`src/rtl/coproc_host_link_if.sv`:
```
// coproc_host_link_if
//   Bundles the request/response handshake and the UART link pins of the
//   coprocessor host link.
//   slave  : view used by coproc_host_link (drives tx, valid_out, responses)
//   master : view used by the local logic / link model (drives requests, rx)
// Signals:
//   req_valid/req_ready/req_frame      request frame handshake
//   rsp_valid/rsp_frame                received response frame + strobe
//   rsp_timeout, rx_err                one-cycle status pulses
//   tx, rx, valid_out                  link pins to the coprocessor
//   busy                               inverse of req_ready
interface coproc_host_link_if #(
  parameter int DBITS       = 8,
  parameter int FRAME_BYTES = 18
);
  logic                           req_valid;
  logic                           req_ready;
  logic [FRAME_BYTES*DBITS-1:0]   req_frame;
  logic                           rsp_valid;
  logic [FRAME_BYTES*DBITS-1:0]   rsp_frame;
  logic                           rsp_timeout;
  logic                           rx_err;
  logic                           tx;
  logic                           rx;
  logic                           valid_out;
  logic                           busy;

  modport master (
    output req_valid, req_frame, rx,
    input  req_ready, rsp_valid, rsp_frame, rsp_timeout, rx_err, tx, valid_out, busy
  );

  modport slave (
    input  req_valid, req_frame, rx,
    output req_ready, rsp_valid, rsp_frame, rsp_timeout, rx_err, tx, valid_out, busy
  );
endinterface

```
`src/rtl/coproc_host_link.sv`:
```
// coproc_host_link
//   Host-side initiator for the UART coprocessor link. Serialises a request
//   frame 8N1 on tx, pulses valid_out, then collects the response frame from
//   rx (only while waiting for it) or reports a timeout.
// Ports:
//   clk_100MHz  sole clock
//   reset       synchronous, active-high
//   bus         coproc_host_link_if.slave: request/response handshake,
//               tx/rx/valid_out link pins, busy status
//
// state    | meaning
// ---------+----------------------------------------------------------
// S_IDLE   | ready for a request frame, tx idle high
// S_TX     | shifting the frame out, start/data/stop per byte
// S_STROBE | valid_out high for STROBE_CYCLES clocks
// S_WAIT   | receiving the response frame, timeout counter running
module coproc_host_link #(
  parameter int DBITS          = 8,
  parameter int FRAME_BYTES    = 18,
  parameter int CLKS_PER_BIT   = 897,
  parameter int STROBE_CYCLES  = 64,
  parameter int TIMEOUT_CYCLES = 2_000_000
) (
  input  logic                 clk_100MHz,
  input  logic                 reset,
  coproc_host_link_if.slave    bus
);

  localparam int FW     = FRAME_BYTES * DBITS;
  localparam int BAUD_W = $clog2(CLKS_PER_BIT + 1);
  localparam int BIT_W  = $clog2(DBITS + 3);
  localparam int BYTE_W = $clog2(FRAME_BYTES + 1);
  localparam int STB_W  = $clog2(STROBE_CYCLES + 1);
  localparam int TO_W   = $clog2(TIMEOUT_CYCLES + 1);

  localparam logic [1:0] S_IDLE   = 2'd0;
  localparam logic [1:0] S_TX     = 2'd1;
  localparam logic [1:0] S_STROBE = 2'd2;
  localparam logic [1:0] S_WAIT   = 2'd3;

  localparam logic [BAUD_W-1:0] BAUD_RELOAD = BAUD_W'(CLKS_PER_BIT - 1);
  localparam logic [BAUD_W-1:0] BAUD_HALF   = BAUD_W'(CLKS_PER_BIT / 2 - 1);
  localparam logic [BIT_W-1:0]  BIT_STOP    = BIT_W'(DBITS + 1);
  localparam logic [BIT_W-1:0]  BIT_DATA    = BIT_W'(DBITS);

  logic [1:0]        r_state;
  logic [FW-1:0]     r_tx_shift;
  logic [BAUD_W-1:0] r_tx_baud;
  logic [BIT_W-1:0]  r_tx_bit;
  logic [BYTE_W-1:0] r_tx_byte;
  logic              r_tx;
  logic              r_valid_out;
  logic [STB_W-1:0]  r_stb_cnt;
  logic [TO_W-1:0]   r_to_cnt;
  logic              r_req_ready;
  logic              r_busy;

  logic              r_rx_s1;
  logic              r_rx_s2;
  logic              r_rx_s3;
  logic              r_rx_active;
  logic [BAUD_W-1:0] r_rx_baud;
  logic [BIT_W-1:0]  r_rx_bit;
  logic [DBITS-1:0]  r_rx_shift;
  logic [BYTE_W-1:0] r_rx_count;
  logic [FW-1:0]     r_rx_buf;
  logic [FW-1:0]     r_rsp_frame;
  logic              r_rsp_valid;
  logic              r_rsp_timeout;
  logic              r_rx_err;

  logic              w_rx_fall;
  logic              w_stop_ok;
  logic              w_frame_done;
  logic [FW-1:0]     w_buf_upd;

  // Bytes shift in from the top, so after FRAME_BYTES accepted characters
  // byte 0 sits in the low bits regardless of any earlier partial frame.
  always_comb begin
    w_rx_fall    = r_rx_s3 & ~r_rx_s2;
    w_stop_ok    = r_rx_active && (r_rx_baud == '0) && (r_rx_bit == BIT_STOP) && r_rx_s2;
    w_frame_done = w_stop_ok && (r_rx_count == BYTE_W'(FRAME_BYTES - 1));
    w_buf_upd    = {r_rx_shift, r_rx_buf[FW-1:DBITS]};
  end

  always_ff @(posedge clk_100MHz) begin
    if (reset) begin
      r_rx_s1 <= 1'b1;
      r_rx_s2 <= 1'b1;
      r_rx_s3 <= 1'b1;
    end else begin
      r_rx_s1 <= bus.rx;
      r_rx_s2 <= r_rx_s1;
      r_rx_s3 <= r_rx_s2;
    end
  end

  always_ff @(posedge clk_100MHz) begin
    if (reset) begin
      r_state       <= S_IDLE;
      r_tx_shift    <= '0;
      r_tx_baud     <= '0;
      r_tx_bit      <= '0;
      r_tx_byte     <= '0;
      r_tx          <= 1'b1;
      r_valid_out   <= 1'b0;
      r_stb_cnt     <= '0;
      r_to_cnt      <= '0;
      r_req_ready   <= 1'b1;
      r_busy        <= 1'b0;
      r_rx_active   <= 1'b0;
      r_rx_baud     <= '0;
      r_rx_bit      <= '0;
      r_rx_shift    <= '0;
      r_rx_count    <= '0;
      r_rx_buf      <= '0;
      r_rsp_frame   <= '0;
      r_rsp_valid   <= 1'b0;
      r_rsp_timeout <= 1'b0;
      r_rx_err      <= 1'b0;
    end else begin
      r_rsp_valid   <= 1'b0;
      r_rsp_timeout <= 1'b0;
      r_rx_err      <= 1'b0;

      case (r_state)
        S_IDLE: begin
          if (bus.req_valid) begin
            r_state     <= S_TX;
            r_tx_shift  <= bus.req_frame;
            r_tx_byte   <= '0;
            r_tx_bit    <= '0;
            r_tx_baud   <= BAUD_RELOAD;
            r_tx        <= 1'b0;
            r_req_ready <= 1'b0;
            r_busy      <= 1'b1;
          end
        end

        S_TX: begin
          if (r_tx_baud != '0) begin
            r_tx_baud <= r_tx_baud - 1'b1;
          end else begin
            r_tx_baud <= BAUD_RELOAD;
            if (r_tx_bit == BIT_STOP) begin
              if (r_tx_byte == BYTE_W'(FRAME_BYTES - 1)) begin
                r_state     <= S_STROBE;
                r_valid_out <= 1'b1;
                r_stb_cnt   <= STB_W'(STROBE_CYCLES - 1);
              end else begin
                r_tx_byte <= r_tx_byte + 1'b1;
                r_tx_bit  <= '0;
                r_tx      <= 1'b0;
              end
            end else begin
              r_tx_bit <= r_tx_bit + 1'b1;
              // The whole frame shifts right one bit per data bit, so the
              // next bit to send is always at position 0.
              if (r_tx_bit < BIT_DATA) begin
                r_tx       <= r_tx_shift[0];
                r_tx_shift <= r_tx_shift >> 1;
              end else begin
                r_tx <= 1'b1;
              end
            end
          end
        end

        S_STROBE: begin
          if (r_stb_cnt == '0) begin
            r_valid_out <= 1'b0;
            r_state     <= S_WAIT;
            r_to_cnt    <= TO_W'(TIMEOUT_CYCLES - 1);
            r_rx_count  <= '0;
            r_rx_active <= 1'b0;
          end else begin
            r_stb_cnt <= r_stb_cnt - 1'b1;
          end
        end

        default: begin
          // A frame completing on the timeout cycle takes precedence.
          if (w_frame_done) begin
            r_rsp_frame <= w_buf_upd;
            r_rsp_valid <= 1'b1;
            r_state     <= S_IDLE;
            r_req_ready <= 1'b1;
            r_busy      <= 1'b0;
            r_rx_active <= 1'b0;
          end else if (r_to_cnt == '0) begin
            r_rsp_timeout <= 1'b1;
            r_state       <= S_IDLE;
            r_req_ready   <= 1'b1;
            r_busy        <= 1'b0;
            r_rx_active   <= 1'b0;
          end else begin
            r_to_cnt <= r_to_cnt - 1'b1;
            if (!r_rx_active) begin
              if (w_rx_fall) begin
                r_rx_active <= 1'b1;
                r_rx_baud   <= BAUD_HALF;
                r_rx_bit    <= '0;
              end
            end else if (r_rx_baud != '0) begin
              r_rx_baud <= r_rx_baud - 1'b1;
            end else begin
              r_rx_baud <= BAUD_RELOAD;
              if (r_rx_bit == '0) begin
                // Start bit high at mid-bit: a glitch, go back to hunting.
                if (r_rx_s2) r_rx_active <= 1'b0;
                else         r_rx_bit    <= 1'b1;
              end else if (r_rx_bit <= BIT_DATA) begin
                r_rx_shift <= {r_rx_s2, r_rx_shift[DBITS-1:1]};
                r_rx_bit   <= r_rx_bit + 1'b1;
              end else begin
                r_rx_active <= 1'b0;
                if (r_rx_s2) begin
                  r_rx_buf   <= w_buf_upd;
                  r_rx_count <= r_rx_count + 1'b1;
                end else begin
                  r_rx_err <= 1'b1;
                end
              end
            end
          end
        end
      endcase
    end
  end

  assign bus.req_ready   = r_req_ready;
  assign bus.busy        = r_busy;
  assign bus.tx          = r_tx;
  assign bus.valid_out   = r_valid_out;
  assign bus.rsp_valid   = r_rsp_valid;
  assign bus.rsp_frame   = r_rsp_frame;
  assign bus.rsp_timeout = r_rsp_timeout;
  assign bus.rx_err      = r_rx_err;

endmodule

```
`src/flat_wrapper.sv`:
```
// flat-port wrapper written by rule: the top's interface ports become plain ports
module coproc_host_link_flat 
#(
  parameter int DBITS          = 8,
  parameter int FRAME_BYTES    = 18,
  parameter int CLKS_PER_BIT   = 897,
  parameter int STROBE_CYCLES  = 64,
  parameter int TIMEOUT_CYCLES = 2_000_000
)
  (clk_100MHz, reset, bus_req_valid, bus_req_frame, bus_rx, bus_req_ready, bus_rsp_valid, bus_rsp_frame, bus_rsp_timeout, bus_rx_err, bus_tx, bus_valid_out, bus_busy);
  coproc_host_link_if #(.DBITS(DBITS), .FRAME_BYTES(FRAME_BYTES)) bus_i ();
  input  logic clk_100MHz;
  input  logic reset;
  input wire logic [$bits(bus_i.req_valid)-1:0] bus_req_valid;
  input wire logic [$bits(bus_i.req_frame)-1:0] bus_req_frame;
  input wire logic [$bits(bus_i.rx)-1:0] bus_rx;
  output wire logic [$bits(bus_i.req_ready)-1:0] bus_req_ready;
  output wire logic [$bits(bus_i.rsp_valid)-1:0] bus_rsp_valid;
  output wire logic [$bits(bus_i.rsp_frame)-1:0] bus_rsp_frame;
  output wire logic [$bits(bus_i.rsp_timeout)-1:0] bus_rsp_timeout;
  output wire logic [$bits(bus_i.rx_err)-1:0] bus_rx_err;
  output wire logic [$bits(bus_i.tx)-1:0] bus_tx;
  output wire logic [$bits(bus_i.valid_out)-1:0] bus_valid_out;
  output wire logic [$bits(bus_i.busy)-1:0] bus_busy;
  assign bus_i.req_valid = bus_req_valid;
  assign bus_i.req_frame = bus_req_frame;
  assign bus_i.rx = bus_rx;
  assign bus_req_ready = bus_i.req_ready;
  assign bus_rsp_valid = bus_i.rsp_valid;
  assign bus_rsp_frame = bus_i.rsp_frame;
  assign bus_rsp_timeout = bus_i.rsp_timeout;
  assign bus_rx_err = bus_i.rx_err;
  assign bus_tx = bus_i.tx;
  assign bus_valid_out = bus_i.valid_out;
  assign bus_busy = bus_i.busy;
  coproc_host_link #(.DBITS(DBITS), .FRAME_BYTES(FRAME_BYTES), .CLKS_PER_BIT(CLKS_PER_BIT), .STROBE_CYCLES(STROBE_CYCLES), .TIMEOUT_CYCLES(TIMEOUT_CYCLES)) u_core (.clk_100MHz(clk_100MHz), .reset(reset), .bus(bus_i));
endmodule
```
`config.mk`:
```
export PLATFORM = asap7
export DESIGN_NAME = coproc_host_link_flat
export DESIGN_NICKNAME = d
export VERILOG_FILES = /design/src/rtl/coproc_host_link_if.sv /design/src/rtl/coproc_host_link.sv /design/src/flat_wrapper.sv
export SDC_FILE = /design/constraint.sdc
export NUM_CORES = 1
export LEC_CHECK = 0
export BUFFER_PORTS_ARGS = -buffer_cell BUFx2_ASAP7_75t_R
export CAP_MARGIN = 10
export CORE_MARGIN = 1
export CORE_UTILIZATION = 46
export CORNER = TC
export CTS_CLUSTER_DIAMETER = 25
export DETAILED_ROUTE_END_ITERATION = 8
export GPL_TIMING_DRIVEN = 1
export PLACE_DENSITY = 0.67
export SLEW_MARGIN = 5
export SYNTH_ARGS = -nofsm -noshare
export SYNTH_HDL_FRONTEND = slang
export SYNTH_SLANG_ARGS = --single-unit
export TNS_END_PERCENT = 10
```
`constraint.sdc`:
```
# times in ps, capacitances in fF
create_clock -name clk_100MHz -period 433 [get_ports clk_100MHz]
set_input_delay 43.3 -clock clk_100MHz [delete_from_list [all_inputs] [get_ports clk_100MHz]]
set_output_delay 43.3 -clock clk_100MHz [all_outputs]
set_load 1 [all_outputs]
```
==> results of run 1 <==
synthesized netlist by cell type:
library cell and count:
AND2x4_ASAP7_75t_R 1, AO32x1_ASAP7_75t_R 10, OR3x1_ASAP7_75t_R 18, AOI21x1_ASAP7_75t_R 31
NOR3x1_ASAP7_75t_R 4, AOI211x1_ASAP7_75t_R 291, AO31x2_ASAP7_75t_R 1, XNOR2x2_ASAP7_75t_R 3
NAND2x2_ASAP7_75t_R 2, INVx1_ASAP7_75t_R 202, OA31x2_ASAP7_75t_R 1, OR4x1_ASAP7_75t_R 2
AO33x2_ASAP7_75t_R 2, BUFx2_ASAP7_75t_R 167, DFFHQNx1_ASAP7_75t_R 511, BUFx3_ASAP7_75t_R 23
AOI221x1_ASAP7_75t_R 4, AO221x1_ASAP7_75t_R 3, OA21x2_ASAP7_75t_R 29, AND5x2_ASAP7_75t_R 2
INVx2_ASAP7_75t_R 1, AND3x2_ASAP7_75t_R 1, AO21x1_ASAP7_75t_R 44, OR2x2_ASAP7_75t_R 9
BUFx4f_ASAP7_75t_R 11, AND2x2_ASAP7_75t_R 28, BUFx6f_ASAP7_75t_R 16, BUFx12f_ASAP7_75t_R 1
OAI21x1_ASAP7_75t_R 9, AND4x1_ASAP7_75t_R 20, OA211x2_ASAP7_75t_R 314, AO22x1_ASAP7_75t_R 2
NAND3x1_ASAP7_75t_R 5, AO211x2_ASAP7_75t_R 1, NOR2x2_ASAP7_75t_R 1, AND5x1_ASAP7_75t_R 15
OR2x4_ASAP7_75t_R 1, NOR2x1_ASAP7_75t_R 25, AND3x1_ASAP7_75t_R 185, OR5x1_ASAP7_75t_R 4
NAND2x1_ASAP7_75t_R 320
worst min path at each step:
stage,end,cells after the start
2_1_floorplan,u_core.r_rx_s2,1
3_3_place_gp,u_core.r_rx_s2,1
6_report,u_core.r_tx_shift[55],5
5_1_grt,u_core.r_tx_shift[60],5
4_1_cts,u_core.r_tx_shift[60],5
3_5_place_dp,u_core.r_rx_s2,1
final cells by class:
class | instances | area (sq um) | area share [%]
repair buffers | 584 | 45.2 | 11.8
multi-input cells | 1388 | 162 | 42.0
flip-flops and latches | 511 | 149 | 38.8
clock buffers | 41 | 11.0 | 2.85
inverters | 203 | 8.94 | 2.32
clock inverters | 10 | 1.34 | 0.349
well taps | 251 | 7.32 | 1.90
layer usage:
metal	vias to the layer above	part of all wire [%]
M7	-	0
M6	0	0
M5	0	2.6
M4	194	8.3
M3	1187	47
M2	12800	42
M1	9062	-
logic make-up after synthesis:
group / Yosys count / share of synthesized area, %
buffers and inverters: 421 / 7.99
AOI/OAI and AO/OA: 742 / 30.4
and+or+nand+nor: 643 / 17.3
DFF: 511 / 44.1
xor gates and xnor gates: 3 / 0.143
through the flow:
step	setup slack, ps	cells
after floorplan	108	2320
after global placement	63.4	2694
after detailed placement	61.7	2694
after CTS	31.4	2984
after global routing	3.60	2988
final	0.110	2988
registers in the layout (all words and copies together) (netlist names), 5 cells and up:
register	count
u_core.r_tx_baud	10
u_core.r_rx_count	5
u_core.r_tx_shift	144
u_core.r_rx_shift	8
u_core.r_rx_baud	10
u_core.bus.rsp_frame	144
u_core.r_to_cnt	21
u_core.r_tx_byte	5
u_core.r_rx_buf	136
u_core.r_stb_cnt	7
power groups by stage:
stage	logic [W]	clock network, W	registers, W
4_1_cts	0.00159	0.00106	0.00196
3_5_place_dp	0.00154	0	0.00201
3_3_place_gp	0.00152	0	0.00200
5_1_grt	0.00168	0.00109	0.00196
2_1_floorplan	0.00148	0	0.00198
6_report	0.00160	0.00104	0.00195
repair_timing:
| item | CTS | global route |
|---|---|---|
| hold buffers | 239 | 4 |
| endpoints found under the hold margin | 162 | 4 |
| resized for setup | 0 | 0 |
| endpoints found under the setup margin | 0 | 0 |
tightest hold or removal path: cells and delay by family:
| kind | cells | cell delay [ps] |
|---|---|---|
| simple gates | 1 | 10 |
| buf+inv | 2 | 32 |
| compound gates | 2 | 34 |
==> out/metrics.sh, run 1 <==
OUTCOME='completed'
NUM-FILL-CELLS=3384
MIN-DELAY-PATH-CLASS='input port to register'
GRT_PASS1_VIAS=21300
FINAL-MAX-SLEW-VIOLATION-COUNT=0
HOLD_SLACK_PS=3.06
TIMING.RR.START='u_core.r_rx_active'
CLOCK_SKEW_PS=13.9
POWER.SWITCHING_W=0.00155
POWER.DENSITY_CELL_AREA_mW_PER_MM2=12000
SYNTH.YOSYS.WARNINGS=1
SYNTH_SEQUENTIAL_AREA_RATIO_PCT=44.1
SWITCHING_PART_OF_THE_TOTAL_POWER_PCT=33.6
GLOBAL_ROUTE.PEAK_USAGE_LAYER='M2'
WORST_SETUP_PATH_ENDPOINT='u_core.r_rx_buf[88]'
POST_SYNTH_NUM_CELL_TYPES=41
CTS.HTREE.LEVELS=1
POWER_SHARE_OF_THE_COMBINATIONAL_GROUP_PCT=34.8
ANT_NETS=0
CRITICALPATHCATEGORY='register to register'
GRT_PASS1_WL_UM=11200
IR_WORST_VDD_V=0.00745
POSTLAYOUTCOREUTIL_PCT=52.6
TIMING.CRITICAL_PATH.FROM='u_core.r_rx_active'
FLOW.AREA_GROWTH_FROM_SYNTHESIS_PCT=13.9
MAX_FANOUT_ON_CRITICAL_PATH=68
SYN_INST=2320
FLOORPLAN.INITIALDENSITY_PCT=46.2
MAX-CAP-VIOLATIONS=0
MIN-DELAY-START='bus_req_frame[55]'
TRACK_USAGE_PCT=9.66
REG2REG_DEPTH=7
P_TOTAL_W=0.00460
ROUTED-WL-M3_UM=3320
CTS_TREE='done'
ROUTED_WIRE_LENGTH_PER_INSTANCE_UM=2.36
MAPPEDNETLISTAREA_SQ_UM=338
FINAL_NET_COUNT=2864
WORST_EP_ARRIVAL_TIME_PS=517
POWER_SHARE_OF_THE_CLOCK_GROUP_PCT=22.7
WORST-R2R-SETUP-SLACK_PS=0.1
CORE_SQ_UM=730
FINAL_WEIGHTED_CONGESTION_OF_ROUTABILITY_DRIVEN_GLOBAL_PLACEMENT=0.563
PLACEMENT.IO_BUFFERS=298
CP_CELL_SEQUENCE='BUFx3, OR2x2, OR5x1, OA211x2, NAND2x2, BUFx10, AOI211x1'
DETAIL_ROUTE.WIRELENGTH.M2_UM=2970
ROUTE.DETAILED.VIAS_PER_INST=7.78
X_DIMENSION_OF_THE_DIE_UM=29.1
CP_NUM_CELLS=7
SYNTH-SEQ-CELLS=511
FINAL_CELL_AREA_SQ_UM=384
TIMING.SETUP.TNS_PS=0
DETAILED_PLACE_HPWL_UM=4530
SYNTH_TOP_AREA_SHARE_PCT=44.1
FINALSETUPVIOLCOUNT=0
DETAIL_ROUTE.WIRELENGTH_UM=7060
M2_USAGE_IN_GLOBAL_ROUTING_PCT=24.9
WORST_PIN_SLEW_PS=223
DR.PASS1.ITERS=4
NUMCTSBUFFERS=28
GR-USAGE-M3_PCT=18.5
CLOCK_ROOT_CELL='BUFx8_ASAP7_75t_R'
DRT_ITER0_DRC=788
END_KIND='register'
WORST_PATH_DOMINANT_CELL_FAMILY='simple AND/OR/NAND/NOR gates'
HOLD_VIOLATIONS=0
SYN_NETS=2468
POST_DP_CELL_AREA_SQ_UM=354
ROUTE.VIAS.TOTAL=23300
LAYOUT_COMMONEST_CELL='BUFx2_ASAP7_75t_R'
BOUNDARYPINS=299
GRT_SETUP_UNREPAIRED='no'
LAYOUT_WORST_PATH_CYCLE_SHARE_PCT=100
CTS.SINK_COUNT=511
LEAKAGE_nW=343
PATH_CLK_SLEW_PS=17
INTERNAL_POWER_W=0.00305
AVGSYNTHCELLAREA_SQ_UM=0.146
FINAL_CELL_MIX='BUFx2_ASAP7_75t_R (542), DFFHQNx1_ASAP7_75t_R (511), NAND2x1_ASAP7_75t_R (320)'
CRITICAL_PATH.REG2REG.ENDPOINT='u_core.r_rx_buf[88]'
CLOCK_LATENCY_OF_THE_LATER_CLOCKED_REGISTER_IN_THE_WORST_SKEW_PAIR_PS=104
FIN_CRIT_PS=433
CRITPATHSLOWESTCELL='DFFHQNx1_ASAP7_75t_R'
SYNTH.AREA.TOP_CELLS='DFFHQNx1_ASAP7_75t_R (44%), AOI211x1_ASAP7_75t_R (15%), OA211x2_ASAP7_75t_R (11%), NAND2x1_ASAP7_75t_R (8.3%), AND3x1_ASAP7_75t_R (4.8%)'
GRT.OVERFLOW.TOTAL=0
WORSTPATHREQUIRED_PS=517
GRT_MAX_DEGREE=145
MAXCLOCKFREQUENCY_GHz=2.31
DETAIL_ROUTE.DRC_VIOLATIONS=0
NUMBER_OF_INSERTED_DIODES=0
DIE-AREA_SQ_UM=846
FINAL_LAYOUT_SIZE_SUFFIX_GT1_SHARE_PCT=37.7
MAXIMUM_CLOCK_PATH_BUFFER_COUNT=3
DIE_H_UM=29.1
POST_CTS_SETUP_BUFFERS=0
CRITPATHMAXSTAGEDELAY_PS=66
POWER.SEQUENTIAL.FRACTION_PCT=42.5
LARGEST_AREA_CONTRIBUTOR_IN_THE_NETLIST='DFFHQNx1_ASAP7_75t_R'
NUMBER_OF_ROWS_IN_THE_CORE_AREA=100
WORST_SETUP_PATH_START_KIND='register'
ROUTED-WL-M4_UM=585
M4_TRACK_USAGE_GR_PCT=2.03
CP_NUM_BUF_INV=2
MAX_SLEW_MARGIN_PCT=30.3
Note: power is estimated with default switching activity, not from simulation.
==> run 2, diff against run 1 <==
--- a/config.mk
+++ b/config.mk
@@ -14,6 +14,7 @@
 export DETAILED_ROUTE_END_ITERATION = 8
 export GPL_TIMING_DRIVEN = 1
 export PLACE_DENSITY = 0.67
+export RECOVER_POWER = 50
 export SLEW_MARGIN = 5
 export SYNTH_ARGS = -nofsm -noshare
 export SYNTH_HDL_FRONTEND = slang
==> run 2 against run 1 <==
Net effect: sequential share of layout area rose by 0.060 points; global-route usage did not move; critical path depth down 1; register-to-register slack got worse by 5 ps; first-iteration DRC count down 0.89%; critical endpoint is now u_core.r_tx_shift[68]; combinational power is essentially flat; non-clock buffer count is the same; the run now ends with setup timing unresolved; cell count unchanged; largest cell class unchanged; cell area decreased by 0.16%.
==> out/metrics.sh, run 2 (synthesis results as in run 1) <==
OUTCOME='finished with violations'  # was completed
VIOLATED_CHECKS='setup timing'
GRT_PASS1_WL_UM=11200  # unchanged
MAX_SLEW_MARGIN_PCT=1.47  # was 30.3%
DETAILED_PLACE_HPWL_UM=4530  # unchanged
ANT_NETS=0  # unchanged
ROUTE.VIAS.TOTAL=23200  # was 23300
CTS_TREE='done'  # unchanged
FLOORPLAN.INITIALDENSITY_PCT=46.2  # unchanged
DP_WORST_SETUP_SLACK_PS=61.7  # unchanged
FIN_CRIT_PS=438  # was 433 ps
FINAL_CELL_MIX='BUFx2_ASAP7_75t_R (548), DFFHQNx1_ASAP7_75t_R (511), NAND2x1_ASAP7_75t_R (321)'  # was BUFx2_ASAP7_75t_R (542), DFFHQNx1_ASAP7_75t_R (511), NAND2x1_ASAP7_75t_R (320)
FINALSETUPVIOLCOUNT=5  # was 0
DR.PASS1.ITERS=4  # unchanged
CTS.HTREE.LEVELS=1  # unchanged
LAYOUT_COMMONEST_CELL='BUFx2_ASAP7_75t_R'  # unchanged
ROUTE.DETAILED.VIAS_PER_INST=7.75  # was 7.78
POST_CTS_REPAIR_RESIZE_COUNT=0  # unchanged
CRITICALPATHCATEGORY='register to register'  # unchanged
GRT_SETUP_UNREPAIRED='no'  # unchanged
FINAL_NET_COUNT=2864  # unchanged
SETUP_WS_POST_LAYOUT_PS=-4.93  # was 0.110 ps
LEAKAGE_nW=341  # was 343 nW
GRT_MAX_DEGREE=145  # unchanged
MAXCLOCKFREQUENCY_GHz=2.28  # was 2.31 GHz
MAX-CAP-VIOLATIONS=0  # unchanged
WORST_EP_ARRIVAL_TIME_PS=521  # was 517 ps
FINAL_LAYOUT_SIZE_SUFFIX_GT1_SHARE_PCT=37.7  # about the same
TIMING.SETUP.TNS_PS=-9.44  # was 0 ps
CORE_SQ_UM=730  # unchanged
GRT_PASS1_VIAS=21300  # unchanged
TIMING.RR.START='u_core.r_state[1]'  # was u_core.r_rx_active
MAXIMUM_CLOCK_PATH_BUFFER_COUNT=3  # unchanged
MIN-DELAY-PATH-CLASS='input port to register'  # unchanged
PLACEMENT.IO_BUFFERS=298  # unchanged
P_TOTAL_W=0.00460  # about the same
FINAL_WEIGHTED_CONGESTION_OF_ROUTABILITY_DRIVEN_GLOBAL_PLACEMENT=0.563  # unchanged
IR_WORST_VDD_V=0.00746  # was 0.00745 V
DETAIL_ROUTE.DRC_VIOLATIONS=0  # unchanged
BOUNDARYPINS=299  # unchanged
FLOW.AREA_GROWTH_FROM_SYNTHESIS_PCT=13.7  # was 13.9%
END_KIND='register'  # unchanged
TRACK_USAGE_PCT=9.66  # unchanged
DIE_H_UM=29.1  # unchanged
POWER.DENSITY_CELL_AREA_mW_PER_MM2=12000  # about the same
TIMING.CRITICAL_PATH.FROM='u_core.r_state[1]'  # was u_core.r_rx_active
ROUTED_WIRE_LENGTH_PER_INSTANCE_UM=2.36  # about the same
DIE-AREA_SQ_UM=846  # unchanged
GRT.OVERFLOW.TOTAL=0  # unchanged
FINAL-MAX-SLEW-VIOLATION-COUNT=0  # unchanged
CTS.SINK_COUNT=511  # unchanged
WORSTPATHREQUIRED_PS=516  # was 517 ps
WORST_SETUP_PATH_START_KIND='register'  # unchanged
LAYOUT_WORST_PATH_CYCLE_SHARE_PCT=101  # was 100%
FINAL_CELL_AREA_SQ_UM=384  # about the same
HOLD_VIOLATIONS=0  # unchanged
DRT_ITER0_DRC=781  # was 788
POST_DP_CELL_AREA_SQ_UM=354  # unchanged
CLOCK_LATENCY_OF_THE_LATER_CLOCKED_REGISTER_IN_THE_WORST_SKEW_PAIR_PS=104  # about the same
POST_CTS_SETUP_BUFFERS=0  # unchanged
X_DIMENSION_OF_THE_DIE_UM=29.1  # unchanged
DETAIL_ROUTE.WIRELENGTH_UM=7060  # about the same
MIN-DELAY-START='bus_req_frame[55]'  # unchanged
CLOCK_ROOT_CELL='BUFx8_ASAP7_75t_R'  # unchanged
NUMCTSBUFFERS=28  # unchanged
HOLD_SLACK_PS=3.07  # was 3.06 ps
NUMBER_OF_ROWS_IN_THE_CORE_AREA=100  # unchanged
NUMBER_OF_INSERTED_DIODES=0  # unchanged
WORST_PIN_SLEW_PS=315  # was 223 ps
PATH_CLK_SLEW_PS=19  # was 17 ps
CLOCK_SKEW_PS=13.8  # was 13.9 ps
MAX_FANOUT_ON_CRITICAL_PATH=136  # was 68
[run 2: worst paths after layout]
path / endpoint / slack [ps] / cells after the start
max: u_core.r_tx_shift[68] / -5 / 6
min: u_core.r_tx_shift[55] / 3 / 5
max reg2reg: u_core.r_tx_shift[68] / -5 / 6
min reg2reg: u_core.r_rx_s2 / 45 / 1
[run 2: cell type report]
class                      count  area [sq um]
clock buffer                  41          11.0
clock inverter                10          1.34
timing repair buffer         584          44.8
inverter                     203          8.94
fill                        3387           347
multi-input combinational   1388           161
tap                          251          7.32
sequential                   511           149
[run 2: repair_timing]
item / 4_1_cts / 5_1_grt
hold buffers: 239 / 4
hold endpoints to repair: 162 / 4
setup endpoints to repair: 0 / 0
[run 2: per-stage QoR]
stage / instances / util, %
finish: 2988 / 52.5
global route: 2988 / 52.5
CTS: 2984 / 52.6
detailed placement: 2694 / 48.5
global placement: 2694 / 48.5
floorplan: 2320 / -
[run 2: worst max-delay path: stages (launching register included)]
cell and delay (ps):
DFFHQNx1_ASAP7_75t_R 84, BUFx2_ASAP7_75t_R 40, NAND2x1_ASAP7_75t_R 56, BUFx10_ASAP7_75t_R 58, NAND2x1_ASAP7_75t_R 24, OA211x2_ASAP7_75t_R 51
AOI211x1_ASAP7_75t_R 16
[run 2: routing by layer]
metal | GRT usage (%) | routed length (um) | vias to the layer above
M1 | - | - | 9062
M2 | 24.9 | 2960 | 12700
M3 | 18.5 | 3320 | 1179
M4 | 2.03 | 591 | 195
M5 | 1.80 | 180 | 0
M6 | 0 | 0 | 0
M7 | 0 | 0 | -
[run 2: where the power goes]
group	leakage, nW	total, W	switching, W	internal (W)
Sequential	113	0.00195	0.000154	0.00180
Combinational	210	0.00160	0.000890	0.000711
Clock	18.1	0.00105	0.000502	0.000543
Total	341	0.00460	0.00155	0.00305
==> run 3, diff against run 2 <==
--- a/config.mk
+++ b/config.mk
@@ -8,13 +8,13 @@
 export BUFFER_PORTS_ARGS = -buffer_cell BUFx2_ASAP7_75t_R
 export CAP_MARGIN = 10
 export CORE_MARGIN = 1
-export CORE_UTILIZATION = 46
+export CORE_UTILIZATION = 59
 export CORNER = TC
 export CTS_CLUSTER_DIAMETER = 25
 export DETAILED_ROUTE_END_ITERATION = 8
 export GPL_TIMING_DRIVEN = 1
-export PLACE_DENSITY = 0.67
-export RECOVER_POWER = 50
+export PLACE_DENSITY = 0.82
+export RECOVER_POWER = 25
 export SLEW_MARGIN = 5
 export SYNTH_ARGS = -nofsm -noshare
 export SYNTH_HDL_FRONTEND = slang
==> run 3 against run 2 <==
Net effect: combinational power barely moved; the run ends with capacitance limit, slew limit, setup timing unresolved; sequential share of layout area rose by 0.89 points; critical endpoint is now u_core.r_tx_shift[94]; first-iteration DRC count rose by 20%; non-clock buffer count fell by 95; critical path type unchanged; clock skew fell by 2.2 ps.
==> out/metrics.sh, run 3 (synthesis results as in run 1) <==
FINAL_LAYOUT_SIZE_SUFFIX_GT1_SHARE_PCT=35.4  # was 37.7%
GRT_PASS1_WL_UM=10800  # was 11200 um
CRITICALPATHCATEGORY='register to register'  # unchanged
SEQCELLAREA_SQ_UM=149  # unchanged
TRACK_USAGE_PCT=11.8  # was 9.66%
GRT_SETUP_UNREPAIRED='no'  # unchanged
ROUTED-WL-M3_UM=3230  # was 3320 um
PLACEMENT.IO_BUFFERS=298  # unchanged
MULTIINPUTGATEAREA_SQ_UM=162  # was 161 sq um
FINAL-MAX-SLEW-VIOLATION-COUNT=83  # was 0
MAXCLOCKFREQUENCY_GHz=2.30  # was 2.28 GHz
FLOORPLAN.INITIALDENSITY_PCT=59.5  # was 46.2%
POST_CTS_SETUP_BUFFERS=0  # unchanged
GRT_PASS1_VIAS=21100  # was 21300
DETAIL_ROUTE.WIRELENGTH_UM=6800  # was 7060 um
MIN-DELAY-START='bus_req_frame[14]'  # was bus_req_frame[55]
ROUTE.VIAS.TOTAL=22900  # was 23200
WORST_EP_ARRIVAL_TIME_PS=512  # was 521 ps
CP_NUM_CELLS=6  # unchanged
MAX_SLEW_MARGIN_PCT=-54.0  # was 1.47%
DETAIL_ROUTE.DRC_VIOLATIONS=0  # unchanged
NUM-FILL-CELLS=2487  # was 3387
VIOLATED_CHECKS='capacitance limit, slew limit, setup timing'  # was setup timing
CP_NUM_BUF_INV=2  # unchanged
MAX-CAP-VIOLATIONS=1  # was 0
ROUTED_WIRE_LENGTH_PER_INSTANCE_UM=2.41  # was 2.36 um
HOLD_VIOLATIONS=0  # unchanged
FLOW.AREA_GROWTH_FROM_SYNTHESIS_PCT=11.1  # was 13.7%
TIMING.SETUP.TNS_PS=-1.24  # was -9.44 ps
DIE_H_UM=25.9  # was 29.1 um
FIN_CRIT_PS=434  # was 438 ps
DRT_ITER0_DRC=936  # was 781
CRITPATHMAXSTAGEDELAY_PS=84  # about the same
LAYOUT_WORST_PATH_CYCLE_SHARE_PCT=100  # was 101%
FINAL_WEIGHTED_CONGESTION_OF_ROUTABILITY_DRIVEN_GLOBAL_PLACEMENT=0.590  # was 0.563
SETUP_WS_POST_LAYOUT_PS=-1.24  # was -4.93 ps
GRT.OVERFLOW.TOTAL=0  # unchanged
TIMING.RR.START='u_core.r_state[0]'  # was u_core.r_state[1]
DIE-AREA_SQ_UM=672  # was 846 sq um
OUTCOME='finished with violations'  # unchanged
FINALSETUPVIOLCOUNT=1  # was 5
DETAILED_PLACE_HPWL_UM=4300  # was 4530 um
DP.CELLS=2616  # was 2694
POWER.DENSITY_CELL_AREA_mW_PER_MM2=12200  # was 12000 mW/mm^2
WORST_PATH_DOMINANT_CELL_FAMILY='simple AND/OR/NAND/NOR gates'  # was buffers and inverters
NUMBER_OF_INSERTED_DIODES=0  # unchanged
WORST_PIN_SLEW_PS=493  # was 315 ps
NUMBER_OF_ROWS_IN_THE_CORE_AREA=88  # was 100
FINAL_NET_COUNT=2769  # was 2864
MIN-DELAY-PATH-CLASS='input port to register'  # unchanged
BOUNDARYPINS=299  # unchanged
CTS_TREE='done'  # unchanged
ANT_NETS=0  # unchanged
HOLD-PATH-CELL-COUNT=5  # unchanged
CRITPATHSLOWESTCELL='DFFHQNx1_ASAP7_75t_R'  # unchanged
DP_WORST_SETUP_SLACK_PS=57.6  # was 61.7 ps
WORST_PATH_MOST_REPEATED_CELL='NAND2x1_ASAP7_75t_R'  # unchanged
GRT_MAX_DEGREE=145  # unchanged
IR_WORST_VDD_V=0.00660  # was 0.00746 V
INSTANCES_NO_FILL=2816  # was 2988
PATH_CLK_SLEW_PS=18  # was 19 ps
WORST_SETUP_PATH_START_KIND='register'  # unchanged
CTS.HTREE.LEVELS=1  # unchanged
WORSTPATHREQUIRED_PS=511  # was 516 ps
MAX_FANOUT_ON_CRITICAL_PATH=125  # was 136
CLOCK_SKEW_PS=11.6  # was 13.8 ps
REG2REG_DEPTH=6  # unchanged
X_DIMENSION_OF_THE_DIE_UM=25.9  # was 29.1 um
CLOCK_LATENCY_OF_THE_LATER_CLOCKED_REGISTER_IN_THE_WORST_SKEW_PAIR_PS=101  # was 104 ps
CORE_SQ_UM=567  # was 730 sq um
DR.PASS1.ITERS=5  # was 4
FINAL_CELL_MIX='DFFHQNx1_ASAP7_75t_R (511), BUFx2_ASAP7_75t_R (452), NAND2x1_ASAP7_75t_R (321)'  # was BUFx2_ASAP7_75t_R (548), DFFHQNx1_ASAP7_75t_R (511), NAND2x1_ASAP7_75t_R (321)
CLOCK_ROOT_CELL='BUFx8_ASAP7_75t_R'  # unchanged
ROUTED-WL-M4_UM=777  # was 591 um
MAXIMUM_CLOCK_PATH_BUFFER_COUNT=3  # unchanged
CP_CELL_SEQUENCE='INVx2, NAND2x1, BUFx24, NAND2x1, OA211x2, AOI211x1'  # was BUFx2, NAND2x1, BUFx10, NAND2x1, OA211x2, AOI211x1
LAYOUT_COMMONEST_CELL='DFFHQNx1_ASAP7_75t_R'  # was BUFx2_ASAP7_75t_R
ROUTE.DETAILED.VIAS_PER_INST=8.14  # was 7.75
END_KIND='register'  # unchanged
TIMING.CRITICAL_PATH.FROM='u_core.r_state[0]'  # was u_core.r_state[1]
LEAKAGE_nW=337  # was 341 nW
CTS.SINK_COUNT=511  # unchanged
DETAIL_ROUTE.WIRELENGTH.M2_UM=2620  # was 2960 um
NUMCTSBUFFERS=28  # unchanged
-- run 3: cell types whose count changed in the layout (fill, tap and decap cells not counted), moves of 2 or more --
cell                change
BUFx2_ASAP7_75t_R      -96
BUFx4f_ASAP7_75t_R      +4
BUFx3_ASAP7_75t_R       -3
INVx3_ASAP7_75t_R       -3
BUFx24_ASAP7_75t_R      +2
INVx5_ASAP7_75t_R       -2
-- run 3: per-layer routing --
metal / global-route usage [%] / share of wire (%)
M7: 0 / 0
M6: 0 / 0
M5: 1.87 / 2.5
M4: 2.96 / 11
M3: 22.8 / 47
M2: 29.8 / 39
-- run 3: power by group --
group | switching (W) | internal [W] | leakage (nW) | total, W
sequential | 0.000159 | 0.00180 | 113 | 0.00196
clock | 0.000480 | 0.000570 | 18.6 | 0.00105
combinational | 0.000881 | 0.000703 | 205 | 0.00158
-- run 3: area by class of cell --
| class | instances | area share [%] |
|---|---|---|
| Sequential cell | 511 | 39.7 |
| Inverter | 203 | 2.37 |
| Tap cell | 176 | 1.37 |
| Timing Repair Buffer | 489 | 10.3 |
| Multi-Input combinational cell | 1388 | 43.1 |
| Clock inverter | 4 | 0.0971 |
| Clock buffer | 45 | 3.14 |
-- run 3: worst register-to-register path: cells and delay by family, from the launching register on --
family | cells | stage delay, ps
DFF | 1 | 84
and+or+nand+nor | 2 | 171
AOI/OAI and AO/OA | 2 | 64
buffers and inverters | 2 | 94
-- run 3: path summary, 6_finish.rpt --
| path | to | slack (ps) |
|---|---|---|
| min reg2reg | u_core.r_rx_s2 | 46 |
| min | u_core.r_tx_shift[14] | 5 |
| max reg2reg | u_core.r_tx_shift[94] | -1 |
| max | u_core.r_tx_shift[94] | -1 |
-- run 3: what timing repair did --
| action | CTS | global route |
|---|---|---|
| resized for setup | 0 | 0 |
| endpoints found under the hold margin | 148 | 0 |
| hold buffers | 151 | 0 |
-- run 3: metrics by stage --
stage	hold WS [ps]	utilization, %	cell area [sq um]	power (W)
after floorplan	45.7	-	338	0.00345
after global placement	47.0	62.1	352	0.00352
after detailed placement	47.0	62.1	352	0.00354
after CTS	0.402	66.2	375	0.00459
after global routing	0.604	66.2	375	0.00472
final	4.93	66.2	375	0.00459
